## config.mk

```make
export PLATFORM = ihp-sg13g2
export DESIGN_NAME = router_inject_arbiter
export DESIGN_NICKNAME = d
export VERILOG_FILES = /design/src/rtl/router_inj_pkg.sv /design/src/rtl/rr_arbiter_pick.sv /design/src/rtl/router_inject_arbiter.sv
export SDC_FILE = /design/constraint.sdc
export NUM_CORES = 1
export LEC_CHECK = 0
export BUFFER_PORTS_ARGS = -buffer_cell sg13g2_buf_2
export CAP_MARGIN = 15
export CORE_MARGIN = 22
export CORE_UTILIZATION = 30
export DETAILED_ROUTE_END_ITERATION = 10
export GPL_TIMING_DRIVEN = 0
export MAX_ROUTING_LAYER = Metal4
export SYNTH_ARGS = -nofsm -noshare
export SYNTH_HDL_FRONTEND = slang
export SYNTH_SLANG_ARGS = --single-unit
```

## constraint.sdc

```tcl
create_clock -name clk -period 4.1 [get_ports clk]
set_input_delay 0.41 -clock clk [delete_from_list [all_inputs] [get_ports clk]]
set_output_delay 0.41 -clock clk [all_outputs]
set_load 0.01 [all_outputs]
```

## src/rtl/router_inj_pkg.sv

```systemverilog
// Shared definitions for the router local-injection arbiter: flit layout, flow-control
// bit positions and FSM state encoding.
package router_inj_pkg;

    localparam int unsigned FLIT_W    = 68;
    localparam int unsigned DATA_W    = 64;

    localparam int unsigned VALID_BIT = 67;
    localparam int unsigned HEAD_BIT  = 66;
    localparam int unsigned TAIL_BIT  = 65;
    localparam int unsigned VC_BIT    = 64;

    localparam int unsigned FC_VALID_BIT = 1;
    localparam int unsigned FC_VC_BIT    = 0;

    typedef enum logic {
        StIdle,
        StLocked
    } inj_state_e;

endpackage

```

## src/rtl/rr_arbiter_pick.sv

```systemverilog
// Combinational round-robin pick: first set bit of eligible_i at or after ptr_i, wrapping.
// Returns a one-hot grant, its index and whether anything was picked.
module rr_arbiter_pick #(
    parameter int unsigned N    = 4,
    parameter int unsigned IdxW = (N > 1) ? $clog2(N) : 1
) (
    input  logic [N-1:0]    eligible_i,
    input  logic [IdxW-1:0] ptr_i,
    output logic [N-1:0]    grant_o,
    output logic [IdxW-1:0] idx_o,
    output logic            valid_o
);

    always_comb begin
        int unsigned j;
        j       = 0;
        grant_o = '0;
        idx_o   = '0;
        valid_o = 1'b0;
        for (int unsigned k = 0; k < N; k++) begin
            j = (int'(ptr_i) + k) % N;
            if (!valid_o && eligible_i[j]) begin
                valid_o    = 1'b1;
                grant_o[j] = 1'b1;
                idx_o      = IdxW'(j);
            end
        end
    end

endmodule

```

## src/rtl/router_inject_arbiter.sv

```systemverilog
// Packet-atomic round-robin arbiter sharing one router injection channel with per-VC credits.
// Optional stall watchdog on the locked owner: define ROUTER_INJ_WDOG_EN.
module router_inject_arbiter
    import router_inj_pkg::*;
#(
    parameter int unsigned NumReq   = 4,
    parameter int unsigned NumVc    = 2,
    parameter int unsigned BufDepth = 8,
    parameter int unsigned DataW    = 64
`ifdef ROUTER_INJ_WDOG_EN
    ,
    parameter int unsigned WdogCyc  = 255
`endif
) (
    input  logic                    clk,
    input  logic                    reset,
    input  logic [NumReq-1:0]       req_valid_i,
    input  logic [NumReq-1:0]       req_head_i,
    input  logic [NumReq-1:0]       req_tail_i,
    input  logic [NumReq-1:0]       req_vc_i,
    input  logic [NumReq*DataW-1:0] req_data_i,
    output logic [NumReq-1:0]       req_ready_o,
    output logic [FLIT_W-1:0]       channel_out_o,
    input  logic [1:0]              flow_ctrl_i,
    output logic                    error_o
);

    localparam int unsigned IdxW = (NumReq > 1) ? $clog2(NumReq) : 1;
    localparam int unsigned CW   = $clog2(BufDepth + 1);

    inj_state_e              state_q, state_d;
    logic [IdxW-1:0]         owner_q, owner_d;
    logic                    owner_vc_q, owner_vc_d;
    logic [IdxW-1:0]         rr_ptr_q, rr_ptr_d;
    logic [NumVc-1:0][CW-1:0] credit_q, credit_d;
    logic [FLIT_W-1:0]       chan_q, chan_d;
    logic                    error_q, error_d;

    logic [NumReq-1:0]       eligible, pick_grant;
    logic [IdxW-1:0]         pick_idx, xfer_idx;
    logic                    pick_valid, xfer, xfer_vc, xfer_head, xfer_tail;
    logic [NumVc-1:0]        cr_inc, cr_dec;
    logic                    overflow, wdog_hit;

    always_comb begin
        for (int unsigned i = 0; i < NumReq; i++) begin
            eligible[i] = req_valid_i[i] & req_head_i[i] & (credit_q[req_vc_i[i]] != '0);
        end
    end

    rr_arbiter_pick #(
        .N    (NumReq),
        .IdxW (IdxW)
    ) u_pick (
        .eligible_i (eligible),
        .ptr_i      (rr_ptr_q),
        .grant_o    (pick_grant),
        .idx_o      (pick_idx),
        .valid_o    (pick_valid)
    );

    // Ready is forced low while reset is held so nothing looks accepted mid-reset.
    always_comb begin
        req_ready_o = '0;
        xfer_idx    = '0;
        xfer_vc     = 1'b0;
        if (!reset) begin
            unique case (state_q)
                StIdle: begin
                    if (pick_valid) begin
                        req_ready_o = pick_grant;
                        xfer_idx    = pick_idx;
                        xfer_vc     = req_vc_i[pick_idx];
                    end
                end
                StLocked: begin
                    xfer_idx = owner_q;
                    xfer_vc  = owner_vc_q;
                    if (req_valid_i[owner_q] && credit_q[owner_vc_q] != '0) begin
                        req_ready_o[owner_q] = 1'b1;
                    end
                end
                default: ;
            endcase
        end
    end

    assign xfer      = |req_ready_o;
    assign xfer_head = req_head_i[xfer_idx];
    assign xfer_tail = req_tail_i[xfer_idx];

`ifdef ROUTER_INJ_WDOG_EN
    localparam int unsigned WdW = ($clog2(WdogCyc + 1) > 8) ? $clog2(WdogCyc + 1) : 8;
    logic [WdW-1:0] wdog_q, wdog_d;

    // Only an absent owner counts; credit stalls with the owner still valid do not.
    always_comb begin
        wdog_d   = wdog_q;
        wdog_hit = 1'b0;
        if (state_q == StIdle || xfer) begin
            wdog_d = '0;
        end else if (!req_valid_i[owner_q]) begin
            wdog_d   = wdog_q + 1'b1;
            wdog_hit = (wdog_q == WdW'(WdogCyc - 1));
        end
    end

    always_ff @(posedge clk or posedge reset) begin
        if (reset) begin
            wdog_q <= '0;
        end else begin
            wdog_q <= wdog_d;
        end
    end
`else
    assign wdog_hit = 1'b0;
`endif

    always_comb begin
        state_d    = state_q;
        owner_d    = owner_q;
        owner_vc_d = owner_vc_q;
        rr_ptr_d   = rr_ptr_q;
        unique case (state_q)
            StIdle: begin
                if (xfer) begin
                    rr_ptr_d = (pick_idx == IdxW'(NumReq - 1)) ? '0 : pick_idx + 1'b1;
                    if (!xfer_tail) begin
                        owner_d    = pick_idx;
                        owner_vc_d = xfer_vc;
                        state_d    = StLocked;
                    end
                end
            end
            StLocked: begin
                if ((xfer && xfer_tail) || wdog_hit) begin
                    state_d = StIdle;
                end
            end
            default: state_d = StIdle;
        endcase
    end

    always_comb begin
        for (int unsigned v = 0; v < NumVc; v++) begin
            cr_inc[v] = flow_ctrl_i[FC_VALID_BIT] && (flow_ctrl_i[FC_VC_BIT] == 1'(v));
            cr_dec[v] = xfer && (xfer_vc == 1'(v));
        end
    end

    // A simultaneous return and consume on one VC leaves the count untouched.
    always_comb begin
        credit_d = credit_q;
        overflow = 1'b0;
        for (int unsigned v = 0; v < NumVc; v++) begin
            if (cr_inc[v] && !cr_dec[v]) begin
                if (credit_q[v] == CW'(BufDepth)) begin
                    overflow = 1'b1;
                end else begin
                    credit_d[v] = credit_q[v] + 1'b1;
                end
            end else if (cr_dec[v] && !cr_inc[v]) begin
                credit_d[v] = credit_q[v] - 1'b1;
            end
        end
    end

    always_comb begin
        chan_d  = xfer ? {1'b1, xfer_head, xfer_tail, xfer_vc,
                          req_data_i[xfer_idx*DataW +: DataW]} : '0;
        error_d = error_q | overflow | wdog_hit | (state_q == StLocked && xfer && xfer_head);
    end

    always_ff @(posedge clk or posedge reset) begin
        if (reset) begin
            state_q <= StIdle;
        end else begin
            state_q <= state_d;
        end
    end

    always_ff @(posedge clk or posedge reset) begin
        if (reset) begin
            owner_q    <= '0;
            owner_vc_q <= 1'b0;
            rr_ptr_q   <= '0;
            credit_q   <= {NumVc{CW'(BufDepth)}};
            chan_q     <= '0;
            error_q    <= 1'b0;
        end else begin
            owner_q    <= owner_d;
            owner_vc_q <= owner_vc_d;
            rr_ptr_q   <= rr_ptr_d;
            credit_q   <= credit_d;
            chan_q     <= chan_d;
            error_q    <= error_d;
        end
    end

    assign channel_out_o = chan_q;
    assign error_o       = error_q;

endmodule

```

==> results of run 1 <==
-- worst paths after layout --
kind | depth (start not counted) | slack (ns) | startpoint | to
worst max-delay path | 13 | 0.88 | credit_q[7] | channel_out_o[42]
worst min-delay path | 1 | 0.29 | credit_q[7] | credit_q[7]
worst max register to register | 13 | 0.88 | credit_q[7] | channel_out_o[42]
worst min register to register | 1 | 0.29 | credit_q[7] | credit_q[7]
max in group asynchronous | 6 | 2.74 | reset | channel_out_o[12]
min in group asynchronous | 4 | 0.71 | reset | channel_out_o[55]
-- kinds of logic (layout without fill, tap and decap cells) --
| family | Yosys count | in the layout |
|---|---|---|
| flops | 83 | 83 |
| simple gates | 175 | 175 |
| compound gates | 64 | 64 |
| mux | 73 | 73 |
| buf+inv | 57 | 473 |
| xor+xnor | 6 | 6 |
-- final cells by class --
cell class,instances,area (um2)
Inverter,19,105
Fill cell,1932,17900
Clock inverter,13,70.8
Clock buffer,17,749
Timing Repair Buffer,386,3430
Buffer,38,394
Multi-Input combinational cell,318,5080
Sequential cell,83,4070
-- layer usage --
metal | track usage (%) | part of all wire, % | wire length (um) | vias to the layer above
Metal4 | 0.0351 | 2.3 | 796 | 0
Metal3 | 14.4 | 46 | 15600 | 138
Metal1 | - | - | - | 2674
Metal2 | 21.8 | 52 | 17600 | 2451
Metal5 | - | 0 | 0 | -
-- registers in the layout, indices dropped and copies added, names as in the netlist --
register / count
owner_vc_q: 1
credit_q: 8
rr_ptr_q: 2
state_q: 1
channel_out_o: 68
owner_q: 2
error_o: 1
-- per-stage QoR --
step | util, % | TNS, ns
after floorplan | - | 0
after global placement | 40.2 | -2.62
after detailed placement | 41.1 | 0
after CTS | 43.7 | 0
after global routing | 43.7 | 0
final | 43.7 | 0
-- layout by cell type (no fill, tap or decap), drive strengths merged --
cell type    n
o21ai       12
nand3       15
xnor2        5
inv         32
and3         3
nor2        15
and2        79
nand2b       2
or3          2
buf        441
a22oi       14
or4          1
nand3b       6
nor4         4
a21oi       18
a21o        10
xor2         1
nand2       17
and4         3
mux2         7
nand4        7
dfrbpq      83
mux4        66
nor3         9
or2          5
nor2b        7
a221oi      10
-- power by group through the flow --
stage,sequential (uW),clock (uW),combinational (uW)
2_1_floorplan,1760,0,1020
3_3_place_gp,1700,0,1690
3_5_place_dp,1700,0,1780
4_1_cts,1700,888,1780
5_1_grt,1720,922,1900
6_report,1690,866,1750
-- critical path, delay by kind of cell, from the launching register on --
family / cells / cell delay, ns
AOI/OAI and AO/OA: 3 / 0.63
buffers and inverters: 5 / 1.19
DFF: 1 / 0.20
muxes: 1 / 0.35
and+or+nand+nor: 4 / 0.73
==> results.cfg, run 1 <==
[synth]
synth_comb_area_leader = multiplexers
synth_top_area_share_pct = 42.2
yosysMostFrequentCell = dfrbpq_1
yosys_warnings = 1
synth.distinct_cells = 35
synth_xor_area_share_pct = 0.903
synth-compound-area-share_pct = 7.22
netlist.top_cell.by_area = dfrbpq_1
syn-cell-area_um2 = 9640
synth_area_leaders = dfrbpq_1, mux4_1, and2_1
ys_ff_latch = 83
synth-simple-area-share_pct = 17.1
syn_avg_cell_area_um2 = 21.1
seq_area_frac_synth_pct = 42.2
synthMuxAreaShare_pct = 27.4
synth_common_cells = dfrbpq_1, and2_1, mux4_1, a21oi_1, inv_1
synth_nets = 734
postSynthCellCount = 458
synth_ff_type = dfrbpq_1

[power]
swShare_pct = 27.4
power_uw = 4310
p_int_uw = 3130
clockPowerShare_pct = 20.1
power_frac_seq_pct = 39.3
powerDensity_nw_per_um2 = 310
p_leak_uw = 1.22
p_comb_share_pct = 40.6
switchingPower_uw = 1180
max-vdd-ir-drop_uv = 4820

[clock_tree]
clkTransAtPathRegs_ns = 0.03
cts_buffers = 17
clk_latency_ns = 0.30
cts_tree = built
cts_repair_resize_count = 0
cts-root-buf = buf_8
cts_hold_buf = 0
clk_path_buf_depth = 2
postCtsSetupBuffers = 0
cts.htree.levels = 4
clock-sinks = 83

[cells_and_area]
syn2layout_area_growth_pct = 44.1
finalNonFillerCells = 874
drive_gt1_share_pct = 44.9
nets = 1139
final_area_um2 = 13900
diodes = 0

[grt]
antenna_found_initial = 0
grt_max_degree = 17
grtUsageTotal_pct = 12.3
grt_pass1_wl_um = 47800
grt_pass1_vias = 5614
grt_remaining_overflow = 0

[routing]
ant_nets = 0
viasPerCell = 6.02
wl_per_cell_um = 38.8
drc = 0
route.vias.total = 5263
finalWirelength_um = 33900
drtIter0Drc = 335
dr.pass1.iters = 5

[die]
start_util_pct = 30.3
num_rows = 47
nWellTaps = 0
die_w_um = 223
die-area_um2 = 49900
die_y_um = 223
io_pins = 349
core_area_um2 = 31800

[status]
status = complete, but fails checks
violations = fanout limit

[sta]
slew_viol_final = 0
fmax_mhz = 310
relSlewSlack_pct = 81.1
worstMarginPinSlew_ns = 0.475
drv_fanout = 1
fin_ws_ns = 0.879
setup_violations = 0
worst_hold_slack_ns = 0.294
hold_violations = 0
final.period_utilization_pct = 78.6
grt_setup_unrepaired = no
layout_min_cycle_time_ns = 3.22
skew_ns = 0.00445

[placed_design]
post-dp-hpwl_um = 29500
placed_area_um2 = 13100
place_congestion = 0.801
pre_cts_ws_ns = 0.633
dp.cells = 844
place.port_buffers = 347

[min_path]
hold_path_class = flip-flop to flip-flop

[worst_setup_path]
cp_max_fo = 8
critPathKind = flip-flop to flip-flop
critPathLaunchType = flip-flop
worstSetupEndpointType = flip-flop
critPathRequiredTime_ns = 4.29
slowest_delay_ns = 0.41
crit_chain = nor2b_1 > nand2_2 > a221oi_1 > nor2b_2 > a21oi_1 > o21ai_1 > buf_2 > buf_8 > buf_1 > buf_8 > buf_1 > mux4_1 > and2_1
arrival_ns = 3.41
slowest_stage = a221oi_1

[run]
drv_cap = 0
No activity file was read; power rests on OpenSTA's default activity.
==> inputs of run 2 (changes only) <==
==> constraint.sdc (replaced) <==
create_clock -name clk -period 3 [get_ports clk]
set_input_delay 0.3 -clock clk [delete_from_list [all_inputs] [get_ports clk]]
set_output_delay 0.3 -clock clk [all_outputs]
set_load 0.01 [all_outputs]
==> results.cfg, run 2 (synthesized netlist as in run 1, its figures left out) <==
[status]
status = complete, but fails checks
violations = fanout limit

[placed_design]
post-dp-hpwl_um = 29500
place_congestion = 0.801
place.port_buffers = 347

[grt]
antenna_found_initial = 0
grtUsageTotal_pct = 12.3
grt_pass1_vias = 5615
grt_max_degree = 17
grt_remaining_overflow = 0
grt_pass1_wl_um = 47800

[clock_tree]
clk_path_buf_depth = 2
cts_tree = built
cts-root-buf = buf_8
cts.htree.levels = 4
clk_latency_ns = 0.30
cts_hold_buf = 0
cts_buffers = 17
clkTransAtPathRegs_ns = 0.03
clock-sinks = 83

[routing]
drt-metal2-wl_um = 17800
route.vias.total = 5249
wl_per_cell_um = 38.8
ant_nets = 0
drc = 0
drtIter0Drc = 287
finalWirelength_um = 33900
dr.pass1.iters = 5
viasPerCell = 6.00
metal4_length_um = 606
route.metal3.wl_um = 15500

[worst_setup_path]
critPathKind = flip-flop to flip-flop
worstSetupEndpointType = flip-flop
cp_max_fo = 8
r2r-start = credit_q[1]
r2r_end = channel_out_o[42]
critPathLaunchType = flip-flop
arrival_ns = 2.94
critPathRequiredTime_ns = 3.19
ff2ff_setup_slack_ns = 0.24
r2r_cells = 16

[cells_and_area]
fillers = 1934
nets = 1140
largest_reg_flops = 68
finish.utilization_pct = 43.7
syn2layout_area_growth_pct = 44.2
diodes = 0
final_common_cell = buf_2
drive_gt1_share_pct = 45.3
final_cell_mix = buf_2, dfrbpq_1, and2_1

[power]
power_frac_seq_pct = 39.2
p_comb_share_pct = 40.7
swShare_pct = 27.5
p_int_uw = 4280
powerDensity_nw_per_um2 = 424
p_leak_uw = 1.22
max-vdd-ir-drop_uv = 6610
switchingPower_uw = 1620
clockPowerShare_pct = 20.1

[min_path]
hold_end = credit_q[7]
hold_start = credit_q[7]
hold-path-cell-count = 1
hold_path_class = flip-flop to flip-flop

[sta]
fmax_mhz = 363
relSlewSlack_pct = 83.6
setup_violations = 0
layout_min_cycle_time_ns = 2.76
skew_ns = 0.00450
final.period_utilization_pct = 91.9
slew_viol_final = 0
drv_fanout = 1
worstMarginPinSlew_ns = 0.412
hold_violations = 0
worst_hold_slack_ns = 0.296
grt_setup_unrepaired = no

[die]
io_pins = 349
start_util_pct = 30.3
nWellTaps = 0
die_y_um = 223
die-area_um2 = 49900
die_w_um = 223
num_rows = 47
core_area_um2 = 31800

[run]
drv_cap = 0
==> run 2: repair_timing <==
action	4_1_cts	5_1_grt
gates resized for setup	1	3
setup buffers	1	0
pin swaps	1	0
endpoints found under the setup margin	24	24
==> run 2: critical path: stages (launching register included) <==
cell	delay [ns]
dfrbpq_1	0.17
buf_2	0.10
nor3_2	0.21
buf_2	0.16
buf_1	0.18
a21oi_1	0.11
o21ai_1	0.07
and4_1	0.20
a21oi_1	0.07
o21ai_1	0.11
buf_2	0.16
buf_8	0.12
buf_2	0.23
buf_8	0.15
buf_2	0.21
mux4_1	0.31
and2_1	0.09
==> run 2: routing by layer <==
metal   up-vias  share of wire [%]  global-route usage (%)
Metal1     2673                  -                       -
Metal2     2457                 52                    21.8
Metal5        -                  0                       -
Metal3      119                 46                    14.4
Metal4        0                1.8                  0.0351
==> run 2: through the flow <==
stage / total power (uW) / cell area [um2] / std cells / setup WS [ns] / TNS [ns]
floorplan: 3800 / 9640 / 458 / 0.0105 / 0
CTS: 5960 / 13900 / 875 / 0.0626 / 0
global route: 6210 / 13900 / 875 / 0.0522 / 0
global placement: 4640 / 12800 / 805 / -1.10 / -81.27
finish: 5900 / 13900 / 875 / 0.243 / 0
detailed placement: 4750 / 13100 / 844 / -0.357 / -7.67
==> run 2: final cells by class <==
cell class                 instances  area (um2)  share of cell area, %
inverter                          19         105                  0.757
multi-input combinational        318        5080                   36.5
timing repair buffer             387        3450                   24.8
sequential                        83        4070                   29.2
clock buffer                      17         749                   5.39
buffer                            38         394                   2.83
clock inverter                    13        70.8                  0.509
==> run 2: how the worst max path moves through the flow <==
stage                            from                 to  slack (ns)  cells after the start
after floorplan                 reset  channel_out_o[34]        0.01                     10
after global placement          reset  channel_out_o[42]       -1.10                     11
after detailed placement        reset  channel_out_o[42]       -0.36                     15
after CTS                 credit_q[1]  channel_out_o[42]        0.06                     16
after global routing      credit_q[1]  channel_out_o[59]        0.05                     12
final                     credit_q[1]  channel_out_o[42]        0.24                     16
==> run 2: power groups by stage <==
stage	Clock [uW]	Sequential [uW]	Combinational, uW
final	1180	2310	2400
after global routing	1260	2350	2600
after CTS	1210	2320	2430
after detailed placement	0	2330	2430
after global placement	0	2320	2310
after floorplan	0	2410	1390
